This design was run with modified .lib files in place of the original ASAP7 PDK's. Gate delays, capacitances and power were changed (see the excerpt below), so these are not the results of the original ASAP7. The PDK's .lef, .gds and wire RC files are unchanged.

<file path="src/rtl/dcp_pkg.sv">
// Shared constants, types and helpers for the Decoupled dispatch unit.
// Pure declarations: no logic, no latency.
package dcp_pkg;

    // Broadcast code is all-ones of the Dst field; users slice it to their AW.
    localparam logic [31:0] DCP_BCAST_DST = '1;

    typedef enum logic {
        IDLE  = 1'b0,
        BCAST = 1'b1
    } disp_state_e;

    function automatic logic dst_legal(input logic [31:0] dst, input int unsigned snum);
        return dst < snum;
    endfunction

endpackage

</file>
<file path="src/rtl/dcp_bcast_tracker.sv">
// Broadcast sequencer: offers the head beat to every port not yet served and pops once all have taken it.
// Combinational offer/pop from registered sentMask; ports may accept in any cycle order.
module dcp_bcast_tracker
    import dcp_pkg::*;
#(
    parameter int unsigned SNUM = 4
) (
    input  logic            clk,
    input  logic            rst_n,
    input  logic            bcast_vld,
    input  logic [SNUM-1:0] port_rdy,
    output logic [SNUM-1:0] port_vld,
    output logic            pop
);
    disp_state_e     state_q;
    disp_state_e     state_d;
    logic [SNUM-1:0] sent_q;
    logic [SNUM-1:0] sent_d;
    logic [SNUM-1:0] accepting;

    always_ff @(posedge clk or negedge rst_n) begin
        if (!rst_n) begin
            state_q <= IDLE;
            sent_q  <= '0;
        end else begin
            state_q <= state_d;
            sent_q  <= sent_d;
        end
    end

    always_comb begin
        state_d  = state_q;
        sent_d   = sent_q;
        port_vld = '0;
        pop      = 1'b0;
        case (state_q)
            IDLE:    if (bcast_vld) port_vld = {SNUM{1'b1}};
            BCAST:   port_vld = ~sent_q;
            default: ;
        endcase
        accepting = port_vld & port_rdy;
        if (port_vld != '0) begin
            if ((sent_q | accepting) == {SNUM{1'b1}}) begin
                pop     = 1'b1;
                sent_d  = '0;
                state_d = IDLE;
            end else begin
                sent_d  = sent_q | accepting;
                state_d = BCAST;
            end
        end
    end

endmodule

</file>
<file path="src/rtl/gnrl_buf.sv">
// Two-entry valid/ready buffer, output registered, 1 cycle from din to dout, full rate.
// CUT_RDY=1: din_rdy depends only on local state; din_rdy held low during and one cycle after reset.
module gnrl_buf #(
    parameter int unsigned DW      = 8,
    parameter bit          CUT_RDY = 1'b1
) (
    input  logic          clk,
    input  logic          rst_n,
    input  logic          din_vld,
    output logic          din_rdy,
    input  logic [DW-1:0] din_dat,
    output logic          dout_vld,
    input  logic          dout_rdy,
    output logic [DW-1:0] dout_dat
);
    logic [DW-1:0] mem [2];
    logic          wr_ptr;
    logic          rd_ptr;
    logic [1:0]    cnt;
    logic          rdy_en;
    logic          push;
    logic          pop;

    assign dout_vld = (cnt != 2'd0);
    assign dout_dat = mem[rd_ptr];
    assign din_rdy  = rdy_en && ((cnt != 2'd2) || (!CUT_RDY && dout_rdy));
    assign push     = din_vld && din_rdy;
    assign pop      = dout_vld && dout_rdy;

    always_ff @(posedge clk or negedge rst_n) begin
        if (!rst_n) begin
            wr_ptr <= 1'b0;
            rd_ptr <= 1'b0;
            cnt    <= 2'd0;
            rdy_en <= 1'b0;
        end else begin
            rdy_en <= 1'b1;
            if (push) wr_ptr <= ~wr_ptr;
            if (pop)  rd_ptr <= ~rd_ptr;
            cnt <= cnt + 2'(push) - 2'(pop);
        end
    end

    // Storage needs no reset: cnt gates every read.
    always_ff @(posedge clk) begin
        if (push) mem[wr_ptr] <= din_dat;
    end

endmodule

</file>
<file path="src/rtl/dcp_dispatch_unit.sv">
// One-to-many Decoupled dispatcher steering each beat by Dst; out-of-range Dst dropped and counted.
// 2-cycle latency, head-of-line blocking on busy port; DCP_DISPATCH_BCAST_EN adds all-ones broadcast.
module dcp_dispatch_unit
    import dcp_pkg::*;
#(
    parameter int unsigned DW   = 16,
    parameter int unsigned AW   = 2,
    parameter int unsigned SNUM = 4,
    parameter int unsigned CW   = 16
) (
    input  logic                     iClk,
    input  logic                     iRst_n,
    input  logic                     iDcpIn_vld,
    output logic                     iDcpIn_rdy,
    input  logic [AW-1:0]            iDcpIn_dst,
    input  logic [DW-1:0]            iDcpIn_pld,
    output logic [SNUM-1:0]          oDcpOut_vld,
    input  logic [SNUM-1:0]          oDcpOut_rdy,
    output logic [SNUM-1:0][AW-1:0]  oDcpOut_dst,
    output logic [SNUM-1:0][DW-1:0]  oDcpOut_pld,
    output logic [CW-1:0]            oDropCnt
);
    localparam int unsigned BW = AW + DW;

    if (SNUM < 2 || SNUM > (1 << AW)) begin : g_bad_cfg
        $error("dcp_dispatch_unit: SNUM must be in [2, 2**AW]");
    end

    logic            head_vld;
    logic            head_pop;
    logic [BW-1:0]   head_dat;
    logic [AW-1:0]   head_dst;
    logic            head_legal;
    logic            head_bcast;
    logic            drop;
    logic [SNUM-1:0] uni_vld;
    logic [SNUM-1:0] bc_vld;
    logic            bc_pop;
    logic [SNUM-1:0] ob_vld;
    logic [SNUM-1:0] ob_rdy;

    gnrl_buf #(.DW(BW), .CUT_RDY(1'b1)) u_inbuf (
        .clk      (iClk),
        .rst_n    (iRst_n),
        .din_vld  (iDcpIn_vld),
        .din_rdy  (iDcpIn_rdy),
        .din_dat  ({iDcpIn_dst, iDcpIn_pld}),
        .dout_vld (head_vld),
        .dout_rdy (head_pop),
        .dout_dat (head_dat)
    );

    assign head_dst   = head_dat[BW-1:DW];
    assign head_legal = dst_legal(32'(head_dst), SNUM);

`ifdef DCP_DISPATCH_BCAST_EN
    localparam logic [AW-1:0] BCAST_DST = DCP_BCAST_DST[AW-1:0];

    // Broadcast takes precedence even when all-ones is also a real port index.
    assign head_bcast = head_vld && (head_dst == BCAST_DST);

    dcp_bcast_tracker #(.SNUM(SNUM)) u_bcast (
        .clk       (iClk),
        .rst_n     (iRst_n),
        .bcast_vld (head_bcast),
        .port_rdy  (ob_rdy),
        .port_vld  (bc_vld),
        .pop       (bc_pop)
    );
`else
    assign head_bcast = 1'b0;
    assign bc_vld     = '0;
    assign bc_pop     = 1'b0;
`endif

    always_comb begin
        uni_vld = '0;
        for (int k = 0; k < SNUM; k++) begin
            uni_vld[k] = head_vld && head_legal && (head_dst == AW'(k));
        end
        ob_vld   = head_bcast ? bc_vld : uni_vld;
        drop     = head_vld && !head_bcast && !head_legal;
        head_pop = head_bcast ? bc_pop : (drop || (|(uni_vld & ob_rdy)));
    end

    for (genvar k = 0; k < SNUM; k++) begin : g_ob
        logic [BW-1:0] ob_dat;

        gnrl_buf #(.DW(BW), .CUT_RDY(1'b1)) u_outbuf (
            .clk      (iClk),
            .rst_n    (iRst_n),
            .din_vld  (ob_vld[k]),
            .din_rdy  (ob_rdy[k]),
            .din_dat  (head_dat),
            .dout_vld (oDcpOut_vld[k]),
            .dout_rdy (oDcpOut_rdy[k]),
            .dout_dat (ob_dat)
        );

        assign oDcpOut_dst[k] = ob_dat[BW-1:DW];
        assign oDcpOut_pld[k] = ob_dat[DW-1:0];
    end

    always_ff @(posedge iClk or negedge iRst_n) begin
        if (!iRst_n) begin
            oDropCnt <= '0;
        end else if (drop && (oDropCnt != {CW{1'b1}})) begin
            oDropCnt <= oDropCnt + CW'(1);
        end
    end

endmodule

</file>
<file path="config.mk">
export PLATFORM = asap7
export DESIGN_NAME = dcp_dispatch_unit
export DESIGN_NICKNAME = d
export VERILOG_FILES = /design/src/rtl/dcp_pkg.sv /design/src/rtl/dcp_bcast_tracker.sv /design/src/rtl/gnrl_buf.sv /design/src/rtl/dcp_dispatch_unit.sv
export SDC_FILE = /design/constraint.sdc
export NUM_CORES = 1
export LEC_CHECK = 0
export ABC_AREA = 1
export BUFFER_PORTS_ARGS = -buffer_cell BUFx2_ASAP7_75t_R
export CAP_MARGIN = 20
export CORE_MARGIN = 1
export CORE_UTILIZATION = 27
export CORNER = TC
export CTS_BUF_LIST = BUFx8_ASAP7_75t_R BUFx16f_ASAP7_75t_R
export DETAILED_ROUTE_END_ITERATION = 12
export PLACE_DENSITY = 0.49
export SLEW_MARGIN = 15
export SYNTH_ARGS = -nofsm -noshare
export SYNTH_HDL_FRONTEND = slang
export SYNTH_SLANG_ARGS = --single-unit
export TC_NLDM_LIB_FILES = /design/modified/asap7sc7p5t_AO_RVT_TT_nldm_211120.lib /design/modified/asap7sc7p5t_INVBUF_RVT_TT_nldm_220122.lib /design/modified/asap7sc7p5t_OA_RVT_TT_nldm_211120.lib /design/modified/asap7sc7p5t_SIMPLE_RVT_TT_nldm_211120.lib /design/modified/asap7sc7p5t_SEQ_RVT_TT_nldm_220123.lib
</file>
<file path="constraint.sdc">
# times in ps, capacitances in fF
create_clock -name iClk -period 626 [get_ports iClk]
set_input_delay 62.6 -clock iClk [delete_from_list [all_inputs] [get_ports iClk]]
set_output_delay 62.6 -clock iClk [all_outputs]
set_load 2 [all_outputs]
</file>
<file path="asap7_excerpts/config.mk">
# Some lines of asap7/config.mk
# The design's config.mk overrides what is set with ?=.
export DONT_USE_CELLS          = *x1p*_ASAP7* *xp*_ASAP7*
export DONT_USE_CELLS          += SDF* ICG*
export PLACE_DENSITY ?= 0.60
export MIN_ROUTING_LAYER       ?= M2
export MIN_CLK_ROUTING_LAYER   ?= M4
export MAX_ROUTING_LAYER       ?= M7
</file>
<file path="asap7_excerpts/tech.lef">
# Some lines of asap7/lef/asap7_tech_1x_201209.lef
LAYER M2
  TYPE ROUTING ;
  DIRECTION HORIZONTAL ;
  WIDTH 0.018 ;
  PITCH 0.045 0.036 ;
END M2
LAYER M3
  TYPE ROUTING ;
  DIRECTION VERTICAL ;
  PITCH 0.036 ;
  WIDTH 0.018 ;
END M3
LAYER M4
  TYPE ROUTING ;
  DIRECTION HORIZONTAL ;
  PITCH 0.048 ;
  WIDTH 0.024 ;
END M4
LAYER M5
  TYPE ROUTING ;
  DIRECTION VERTICAL ;
  PITCH 0.048 ;
  WIDTH 0.024 ;
END M5
LAYER M6
  TYPE ROUTING ;
  DIRECTION HORIZONTAL ;
  PITCH 0.064 ;
  WIDTH 0.032 ;
END M6
LAYER M7
  TYPE ROUTING ;
  DIRECTION VERTICAL ;
  PITCH 0.064 ;
  WIDTH 0.032 ;
  TYPE ROUTING ;
  DIRECTION VERTICAL ;
END M7
# Some lines of asap7/lef/asap7sc7p5t_28_R_1x_220121a.lef
SITE asap7sc7p5t
  CLASS CORE ;
  SIZE 0.054 BY 0.270 ;
END asap7sc7p5t
</file>
<file path="asap7_excerpts/setRC.tcl">
# Some lines of asap7/setRC.tcl
# kohm/um and fF/um, for estimates until the routed wires are extracted.
set_layer_rc -layer M2 -resistance 4.62311E-02 -capacitance 1.84542E-01
set_layer_rc -layer M3 -resistance 3.63251E-02 -capacitance 1.53955E-01
set_layer_rc -layer M4 -resistance 2.03083E-02 -capacitance 1.89434E-01
set_layer_rc -layer M5 -resistance 1.93005E-02 -capacitance 1.71593E-01
set_layer_rc -layer M6 -resistance 1.18619E-02 -capacitance 1.76146E-01
set_layer_rc -layer M7 -resistance 1.25311E-02 -capacitance 1.47030E-01
set_wire_rc -signal -resistance 3.23151E-02 -capacitance 1.73323E-01
set_wire_rc -clock -resistance 5.13971E-02 -capacitance 1.44549E-01
</file>
<file path="asap7_excerpts/modified/cells.lib">
/* modified .lib (not the original values) */
/* Excerpt of the modified library that the flow read. It holds, for a selection of cell families,
   the type with the most instances after synthesis. Some cells of the worst setup path after
   synthesis are included. Some of that path's arcs have their delay table, with only the index
   points near the path's slews and loads. Where several tables fit an arc's edges, the slowest sets
   its delay; tables that set no delay on this path are left out. The other tables are samples, cut
   to their first index points. All files have the units and conditions of the first. Everything
   else is left out. */
/* /design/modified/asap7sc7p5t_AO_RVT_TT_nldm_211120.lib (modified) */
library (asap7sc7p5t_AO_RVT_TT_nldm_211120) {
  delay_model : table_lookup;
  capacitive_load_unit (1,ff);
  leakage_power_unit : "1pW";
  time_unit : "1ps";
  voltage_unit : "1V";
  nom_voltage : 0.7;
  lu_table_template (delay_template_7x7_x1) {
    variable_1 : input_net_transition;
    variable_2 : total_output_net_capacitance;
  }
  power_lut_template (power_template_7x7_x1) {
    variable_1 : input_transition_time;
    variable_2 : total_output_net_capacitance;
  }
  cell (AO21x1_ASAP7_75t_R) {
    area : 0.08748;
    leakage_power () {
      value : 156.52;
    }
    pin (Y) {
      direction : output;
      function : "(A1 * A2) + (B)";
      internal_power () {
        related_pin : "B";
        when : "(!A1 * !A2)";
        rise_power (power_template_7x7_x1) {
          index_1 ("5, 10");
          index_2 ("0.72, 1.44");
          values ( \
            "0.093997, 0.0977672", \
            "0.0901282, 0.0936854" \
          );
        }
      }
    }
    pin (A1) {
      direction : input;
      capacitance : 0.578266;
    }
    pin (A2) {
      direction : input;
      capacitance : 0.592821;
    }
    pin (B) {
      direction : input;
      capacitance : 0.593566;
    }
  }
  cell (AO21x2_ASAP7_75t_R) {
    area : 0.10206;
    pin (Y) {
      direction : output;
      function : "(A1 * A2) + (B)";
      timing () {
        related_pin : "B";
        timing_sense : positive_unate;
        timing_type : combinational;
        when : "(!A1 * A2)";
        cell_rise (delay_template_7x7_x1) {
          index_1 ("10, 20, 40");
          index_2 ("1.44, 2.88");
          values ( \
            "18.6687, 22.1937", \
            "22.1412, 25.6379", \
            "27.5761, 31.0431" \
          );
        }
      }
    }
    pin (A1) {
      direction : input;
      capacitance : 0.578593;
    }
    pin (A2) {
      direction : input;
      capacitance : 0.594672;
    }
    pin (B) {
      direction : input;
      capacitance : 0.595344;
    }
  }
}
/* /design/modified/asap7sc7p5t_INVBUF_RVT_TT_nldm_220122.lib (modified) */
library (asap7sc7p5t_INVBUF_RVT_TT_nldm_211120) {
  lu_table_template (delay_template_7x7_x1) {
    variable_1 : input_net_transition;
    variable_2 : total_output_net_capacitance;
  }
  cell (BUFx12f_ASAP7_75t_R) {
    area : 0.26244;
    pin (Y) {
      direction : output;
      function : "A";
      timing () {
        related_pin : "A";
        timing_sense : positive_unate;
        timing_type : combinational;
        cell_fall (delay_template_7x7_x1) {
          index_1 ("20, 40, 80, 160");
          index_2 ("5.76, 11.52, 23.04, 46.08");
          values ( \
            "27.4606, 30.4555, 35.4461, 44.325", \
            "35.0378, 38.1316, 43.2601, 52.2274", \
            "45.4128, 48.7592, 54.1184, 63.3349", \
            "59.5834, 63.2724, 69.1336, 78.6385" \
          );
        }
      }
    }
    pin (A) {
      direction : input;
      capacitance : 2.41317;
    }
  }
  cell (BUFx2_ASAP7_75t_R) {
    area : 0.0729;
    leakage_power () {
      value : 246.931;
    }
    pin (Y) {
      direction : output;
      function : "A";
    }
    pin (A) {
      direction : input;
      capacitance : 0.550307;
    }
  }
  cell (INVx1_ASAP7_75t_R) {
    area : 0.04374;
    leakage_power () {
      value : 129.432;
    }
    pin (Y) {
      direction : output;
      function : "!A";
      timing () {
        related_pin : "A";
        timing_sense : negative_unate;
        timing_type : combinational;
        cell_rise (delay_template_7x7_x1) {
          index_1 ("5, 10, 20");
          index_2 ("0.72, 1.44");
          values ( \
            "5.04222, 7.18411", \
            "6.35053, 8.47961", \
            "8.46304, 11.1461" \
          );
        }
      }
    }
    pin (A) {
      direction : input;
      capacitance : 0.743914;
    }
  }
}
/* /design/modified/asap7sc7p5t_OA_RVT_TT_nldm_211120.lib (modified) */
library (asap7sc7p5t_OA_RVT_TT_nldm_211120) {
  lu_table_template (delay_template_7x7_x1) {
    variable_1 : input_net_transition;
    variable_2 : total_output_net_capacitance;
  }
  cell (OA21x2_ASAP7_75t_R) {
    area : 0.10206;
    leakage_power () {
      value : 250.729;
    }
    pin (Y) {
      direction : output;
      function : "(A1 * B) + (A2 * B)";
      timing () {
        related_pin : "A1";
        timing_sense : positive_unate;
        timing_type : combinational;
        cell_rise (delay_template_7x7_x1) {
          index_1 ("5, 10, 20");
          index_2 ("1.44, 2.88");
          values ( \
            "22.7177, 26.6897", \
            "24.3557, 28.3251", \
            "27.921, 31.8301" \
          );
        }
      }
    }
    pin (A1) {
      direction : input;
      capacitance : 0.482575;
    }
    pin (A2) {
      direction : input;
      capacitance : 0.508855;
    }
    pin (B) {
      direction : input;
      capacitance : 0.498209;
    }
  }
}
/* /design/modified/asap7sc7p5t_SIMPLE_RVT_TT_nldm_211120.lib (modified) */
library (asap7sc7p5t_SIMPLE_RVT_TT_nldm_211120) {
  lu_table_template (delay_template_7x7_x1) {
    variable_1 : input_net_transition;
    variable_2 : total_output_net_capacitance;
  }
  power_lut_template (power_template_7x7_x1) {
    variable_1 : input_transition_time;
    variable_2 : total_output_net_capacitance;
  }
  cell (AND2x2_ASAP7_75t_R) {
    area : 0.08748;
    leakage_power () {
      value : 325.036;
    }
    pin (Y) {
      direction : output;
      function : "(A * B)";
    }
    pin (A) {
      direction : input;
      capacitance : 0.555825;
    }
    pin (B) {
      direction : input;
      capacitance : 0.60527;
    }
  }
  cell (AND2x4_ASAP7_75t_R) {
    area : 0.1458;
    pin (Y) {
      direction : output;
      function : "(A * B)";
      timing () {
        related_pin : "B";
        timing_sense : positive_unate;
        timing_type : combinational;
        cell_fall (delay_template_7x7_x1) {
          index_1 ("10, 20");
          index_2 ("5.76, 11.52");
          values ( \
            "17.0337, 20.928", \
            "19.7166, 23.5023" \
          );
        }
      }
    }
    pin (A) {
      direction : input;
      capacitance : 1.17624;
    }
    pin (B) {
      direction : input;
      capacitance : 1.13438;
    }
  }
  cell (NAND2x1_ASAP7_75t_R) {
    area : 0.08748;
    leakage_power () {
      value : 208.929;
    }
    pin (Y) {
      direction : output;
      function : "(!A) + (!B)";
    }
    pin (A) {
      direction : input;
      capacitance : 1.00999;
    }
    pin (B) {
      direction : input;
      capacitance : 1.01014;
    }
  }
  cell (NAND2x2_ASAP7_75t_R) {
    area : 0.1458;
    pin (Y) {
      direction : output;
      function : "(!A) + (!B)";
      timing () {
        related_pin : "A";
        timing_sense : negative_unate;
        timing_type : combinational;
        cell_fall (delay_template_7x7_x1) {
          index_1 ("20, 40");
          index_2 ("1.44, 2.88, 5.76");
          values ( \
            "9.36636, 11.6005, 15.5994", \
            "11.6327, 14.4021, 19.1032" \
          );
        }
      }
      timing () {
        related_pin : "B";
        timing_sense : negative_unate;
        timing_type : combinational;
        cell_rise (delay_template_7x7_x1) {
          index_1 ("10, 20");
          index_2 ("2.88, 5.76, 11.52");
          values ( \
            "11.8777, 17.1079, 27.4294", \
            "15.0582, 20.2932, 30.5698" \
          );
        }
      }
    }
    pin (A) {
      direction : input;
      capacitance : 1.96049;
    }
    pin (B) {
      direction : input;
      capacitance : 2.08031;
    }
  }
  cell (NOR2x1_ASAP7_75t_R) {
    area : 0.08748;
    leakage_power () {
      value : 123.094;
    }
    pin (Y) {
      direction : output;
      function : "(!A * !B)";
      internal_power () {
        related_pin : "B";
        rise_power (power_template_7x7_x1) {
          index_1 ("5, 10, 20");
          index_2 ("0.72, 1.44, 2.88");
          values ( \
            "0.298786, 0.304642, 0.30885", \
            "0.289314, 0.298324, 0.300823", \
            "0.282809, 0.28761, 0.292945" \
          );
        }
      }
    }
    pin (A) {
      direction : input;
      capacitance : 0.881197;
    }
    pin (B) {
      direction : input;
      capacitance : 0.895118;
    }
  }
  cell (NOR2x2_ASAP7_75t_R) {
    area : 0.1458;
    pin (Y) {
      direction : output;
      function : "(!A * !B)";
      timing () {
        related_pin : "B";
        timing_sense : negative_unate;
        timing_type : combinational;
        cell_fall (delay_template_7x7_x1) {
          index_1 ("10, 20, 40, 80");
          index_2 ("5.76, 11.52");
          values ( \
            "19.8005, 31.1776", \
            "24.0199, 35.3257", \
            "31.6114, 43.929", \
            "42.3406, 58.6648" \
          );
        }
      }
    }
    pin (A) {
      direction : input;
      capacitance : 1.6991;
    }
    pin (B) {
      direction : input;
      capacitance : 1.80473;
    }
  }
  cell (OR2x2_ASAP7_75t_R) {
    area : 0.08748;
    leakage_power () {
      value : 298.87;
    }
    pin (Y) {
      direction : output;
      function : "(A) + (B)";
      timing () {
        related_pin : "A";
        timing_sense : positive_unate;
        timing_type : combinational;
        cell_rise (delay_template_7x7_x1) {
          index_1 ("5, 10, 20");
          index_2 ("1.44, 2.88, 5.76");
          values ( \
            "14.9521, 17.6785, 22.5557", \
            "16.3778, 19.117, 23.9965", \
            "19.099, 21.803, 26.6804" \
          );
        }
      }
    }
    pin (A) {
      direction : input;
      capacitance : 0.663799;
    }
    pin (B) {
      direction : input;
      capacitance : 0.682201;
    }
  }
  cell (TIEHIx1_ASAP7_75t_R) {
    area : 0.04374;
    leakage_power () {
      value : 2.19208;
    }
    pin (H) {
      direction : output;
      function : "1";
    }
  }
  cell (XOR2x2_ASAP7_75t_R) {
    area : 0.16038;
    leakage_power () {
      value : 323.048;
    }
    pin (Y) {
      direction : output;
      function : "(A * !B) + (!A * B)";
      timing () {
        related_pin : "A";
        timing_sense : positive_unate;
        timing_type : combinational;
        when : "!B";
        cell_rise (delay_template_7x7_x1) {
          index_1 ("5, 10");
          index_2 ("1.44, 2.88, 5.76");
          values ( \
            "21.7255, 25.41, 31.7247", \
            "22.8632, 26.5452, 32.8598" \
          );
        }
      }
    }
    pin (A) {
      direction : input;
      capacitance : 0.95767;
    }
    pin (B) {
      direction : input;
      capacitance : 1.01091;
    }
  }
}
/* /design/modified/asap7sc7p5t_SEQ_RVT_TT_nldm_220123.lib (modified) */
library (asap7sc7p5t_SEQ_RVT_TT_nldm_220123) {
  lu_table_template (delay_template_7x7) {
    variable_1 : input_net_transition;
    variable_2 : total_output_net_capacitance;
  }
  power_lut_template (passive_power_template_7x1) {
    variable_1 : input_transition_time;
  }
  cell (DFFASRHQNx1_ASAP7_75t_R) {
    area : 0.37908;
    pin (QN) {
      direction : output;
      function : "IQN";
      timing () {
        related_pin : "CLK";
        timing_sense : non_unate;
        timing_type : rising_edge;
        cell_fall (delay_template_7x7) {
          index_1 ("5, 10");
          index_2 ("1.44, 2.88");
          values ( \
            "66.2716, 76.6264", \
            "68.238, 78.5978" \
          );
        }
      }
    }
    pin (CLK) {
      direction : input;
      capacitance : 0.527705;
    }
    pin (D) {
      direction : input;
      capacitance : 0.640314;
    }
    pin (RESETN) {
      direction : input;
      capacitance : 0.843361;
    }
    pin (SETN) {
      direction : input;
      capacitance : 1.23057;
    }
    ff (IQN,IQNN) {
      clear : "!SETN";
      clocked_on : "CLK";
      next_state : "!D";
      preset : "!RESETN";
    }
  }
  cell (DFFHQNx1_ASAP7_75t_R) {
    area : 0.2916;
    leakage_power () {
      value : 356.092;
    }
    pin (QN) {
      direction : output;
      function : "IQN";
    }
    pin (CLK) {
      direction : input;
      capacitance : 0.541199;
      internal_power () {
        when : "(!D * !QN)";
        fall_power (passive_power_template_7x1) {
          index_1 ("5, 10, 20");
          values ( \
            "0.889447, 0.884128, 0.874984" \
          );
        }
      }
    }
    pin (D) {
      direction : input;
      capacitance : 0.637057;
    }
    ff (IQN,IQNN) {
      clocked_on : "CLK";
      next_state : "!D";
    }
  }
}
</file>
(results with the modified .lib)
# Use of the excerpt's cells after synthesis
# synth_cell_usage
cell_type	count	total_area_um2
AO21x1	181	15.834
DFFHQNx1	180	52.488
NOR2x1	179	15.659
INVx1	90	3.937
NAND2x1	63	5.511
AND2x2	51	4.461
BUFx2	42	3.062
OA21x2	37	3.776
AO21x2	23	2.347
DFFASRHQNx1	21	7.961
XOR2x2	18	2.887
NOR2x2	13	1.895
NAND2x2	6	0.875
BUFx12f	3	0.787
OR2x2	3	0.262
AND2x4	2	0.292
TIEHIx1	1	0.044
types not in the excerpt (12)	78	8.879
all cells	991	130.958

# Cell delays on the worst setup path before layout
# Ideal clock, no wire load.
# synth_launch
path_kind	reg-to-reg
launch_clk_at_ps	0.0
# synth_path_arcs
cell_type	pins	edge_in_out	input_slew_ps	fanout	load_fF	arc_delay_ps
DFFASRHQNx1	CLK->QN	rise->fall	0.0	1	2.41	71.3
BUFx12f	A->Y	fall->fall	39.6	8	11.47	38.0
NAND2x1	B->Y	fall->rise	16.8	1	1.96	15.8
NAND2x2	A->Y	rise->fall	26.5	2	2.14	11.3
AND2x4	B->Y	fall->fall	12.2	5	6.13	17.9
NAND2x2	B->Y	fall->rise	11.7	4	4.54	15.4
NOR2x2	B->Y	rise->fall	23.9	7	7.87	29.7
BUFx12f	A->Y	fall->fall	47.0	10	17.98	42.9
NOR2x2	B->Y	fall->rise	22.1	1	0.59	12.7
AO21x2	B->Y	rise->rise	14.3	1	0.64	18.2
# synth_capture
arrival_time_ps	273.2
required_ps	603.1
path_slack_ps	329.9

(results with the modified .lib)
==> results by group <==
Run status
  • Status: finished, final reports clean

Synth
  • Yosys cell types: 29
  • Syn Area/Cell: about 0.13 µm²
  • Xor/xnor cell area share of the yosys netlist: around 2.3%
  • Simple-gate share of the synthesized area: a little under a quarter
  • Synthesized area: 131.0 µm²
  • Post-synth top area cell: DFFHQNx1
  • Post-synthesis compound-gate area fraction: between 10% and 20%
  • Adder-Cell Fraction of Synth Area: 0%
  • Synth area leaders: DFFHQNx1 (40%), AO21x1 (12%), NOR2x1 (12%), DFFASRHQNx1 (6.1%), NAND2x1 (4.2%)
  • Main combinational cell family by area after synthesis: simple AND/OR/NAND/NOR gates
  • Sequential-to-total area share from yosys stat: between 40 and 50%
  • Synth Register Bits: approximately 200
  • Synth Instances: around 1000
  • Post-synth top area share: about two fifths
  • Warnings, synthesis: 1

Timing
  • Slew at the pin closest to its max-slew limit: around 240 ps
  • RSZ-0062 raised after global routing: no
  • Slew Limit Fails: 0
  • Slew Limit Headroom: roughly a quarter
  • Peak Freq: roughly 2100 MHz
  • Post-route clock period utilization: between 70 and 80%
  • Endpoints failing hold: 0
  • # setup viols final: 0
  • Min Tclk post-route: between 400 and 500 ps
  • Clk_skew: around 9.1 ps
  • Setup TNS: 0 ps

CTS
  • Hold_buf cts: 25
  • Root buf cell: BUFx8
  • Worst-path clk slew: about 20 ps
  • TritonCTS clock tree: done
  • CTS buffer count: 14
  • Post-CTS Setup Inserts: 0
  • Max clock buf depth: 3
  • Clock tree sinks: 201
  • # resized after CTS: 0
  • Skew-Pair Late Insertion Delay: 109 ps
  • H-tree depth: 1

Setup path
  • Crit Path Max Fanout: 24
  • R2R Path Start: u_inbuf.rd_ptr$_DFFE_PN0P_
  • WP data required: 563 ps
  • CP Class: reg2out
  • Slack of the worst reg-to-reg path: ~200 ps
  • Startpoint Class: flip-flop
  • Crit-path cells: BUFx3 > NOR2x1 > AO21x1 > BUFx2
  • Arr. time, crit path: just over 400 ps
  • Crit-path slowest cell: DFFASRHQNx1
  • Worst setup EP type: primary output
  • Slowest stage delay, CP: around 130 ps
  • Crit path launch: g_ob[0].u_outbuf.rd_ptr$_DFFE_PN0P_

Floorplanning
  • Num rows: between 80 and 90
  • Core box area: slightly below 500 µm²
  • Die Y-Extent: about 24 µm
  • Chip Width: 24.02 µm
  • Die footprint: between 500 and 600 µm²
  • Initial Util: about 27%
  • # IOs: 118

Hold path
  • Min-delay src: iDcpIn_pld[0]
  • Min-Delay Path Class: in2reg

Global routing
  • GRT overflow: 0
  • Vias in the first global route: roughly 7300
  • First-pass GRT wire length: roughly 4000 µm
  • GRT Total Usage: about 5.6%
  • Largest net degree at the start of global routing: 37

Routing
  • Via-per-instance ratio: 6.149
  • DRT Wirelength: approximately 2700 µm
  • Drt first pass iters: 2
  • 1st-iter DRT viols: between 100 and 150
  • Post-route ant nets: 0
  • Drt wl/cell: 2.123 µm
  • Post-route DRC: 0
  • DR vias: 7834

Pwr
  • Total Power: 2.742 mW
  • Clk pwr share: 13.0%
  • Comb pwr share: between 40% and 50%
  • P_sw: about 850 µW
  • Internal power: about 1.9 mW
  • VDD IR-drop max: a little over 6000 µV
  • Switching Share: 30.84%
  • Leakage: ~190 nW
  • PD cells: around 19000 nW/µm²
  • Register share of total power: 46.1%

Place
  • Post-DP HPWL: about 1800 µm
  • # placed instances: roughly 1200
  • Count of input and output buffers: approximately 100
  • Gpl congestion: 0.5146
  • Cell Area, Placed: between 100 and 150 µm²

Layout
  • Final core utilization: 30.25%
  • # fillers: roughly 2300
  • Nets: 1131
  • Area Overhead vs Synth: 11.01%
  • Commonest non-fill, non-tap cell in the layout: AO21x1
  • Commonest cells after routing, fill and taps aside: AO21x1 (181), DFFHQNx1 (180), NOR2x1 (179), BUFx2 (130), INVx1 (92)
  • Finished Layout Cells: 1274
  • Post-route design area: approximately 150 µm²
  • N_diodes: 0
  • Ratio of cells with drive above 1 in the final layout: between 20 and 30%

Flow run
  • MaxCap Viol Count: 0
cell type report:
class	count	area (µm²)	area share, %
Clock inverter	6	0.4520	0.3109
Clock buffer	16	4.549	3.129
Tap cell	162	4.724	3.249
Multi-Input combinational cell	623	59.43	40.88
Timing Repair Buffer	135	9.914	6.820
Sequential cell	201	60.45	41.58
Inverter	93	4.199	2.888
Tie cell	38	1.662	1.143
per-stage QoR:
stage | hold WS (ps) | worst slack (ps)
CTS | 0.009520 | 140.1
global placement | 56.51 | 213.3
floorplan | 38.47 | 329.9
detailed placement | 56.66 | 209.5
finish | 4.192 | 148.6
global route | 1.075 | 121.0
final timing paths:
kind	end	depth (start not counted)
setup / recovery	oDcpOut_pld[7]	4
hold / removal	u_inbuf.mem[1][0]$_DFFE_PP_	3
setup reg to reg	g_ob[0].u_outbuf.mem[1][7]$_DFFE_PP_	8
hold reg to reg	g_ob[3].u_outbuf.mem[0][17]$_DFFE_PP_	1
max in group asynchronous	g_ob[0].u_outbuf.rd_ptr$_DFFE_PN0P_	3
min in group asynchronous	g_ob[1].u_outbuf.rd_ptr$_DFFE_PN0P_	3
synth_stat cells (all sizes together):
library cell	count
OAI21	7
BUF	72
OR2	3
OA21	37
AOI21	21
NAND2	69
XNOR2	1
AO21	204
AND2	53
TIEHI	1
NOR2	192
TIELO	1
DFFHQN	180
XOR2	18
DFFASRHQN	21
INV	93
NAND3	2
AND3	16
power by group through the flow:
stage	clock [mW]	sequential, mW	combinational, mW
final	0.356	1.26	1.12
after global routing	0.374	1.28	1.20
after CTS	0.364	1.27	1.15
after detailed placement	0	1.29	1.14
after global placement	0	1.29	1.14
after floorplan	0	1.26	0.931
kinds of logic (layout without fill, tap and decap cells):
kind of cell	count (synthesis)	count (layout)
flops	201	201
simple gates	335	335
buf+inv	165	250
compound gates	269	269
xor+xnor	19	19
other cells	2	38
layer usage:
layer | part of all wire (%) | track usage (%) | vias to the layer above | routed length, µm
M3 | 47 | 11.24 | 243 | 1264
M6 | 0 | 0 | 0 | 0
M1 | - | - | 3289 | -
M2 | 45 | 13.29 | 4218 | 1208
M5 | 2.9 | 1.139 | 0 | 78
M4 | 5.7 | 1.587 | 84 | 154
M7 | 0 | 0 | - | 0
registers in the layout, summed over array words and instances (netlist names):
name / flops
u_inbuf.rd_ptr: 1
g_ob.u_outbuf.rdy_en: 1
u_inbuf.wr_ptr: 1
g_ob.u_outbuf.cnt: 8
u_inbuf.mem: 36
u_inbuf.cnt: 2
g_ob.u_outbuf.rd_ptr: 4
g_ob.u_outbuf.mem: 144
g_ob.u_outbuf.wr_ptr: 4
worst max-delay path: cells and delay by family, from the launching register on:
family,cells,cell delay [ps]
and+or+nand+nor,1,31
DFF,1,125
buffers and inverters,2,110
AOI/OAI and AO/OA,1,30
Note: power is estimated with default switching activity, not from simulation.
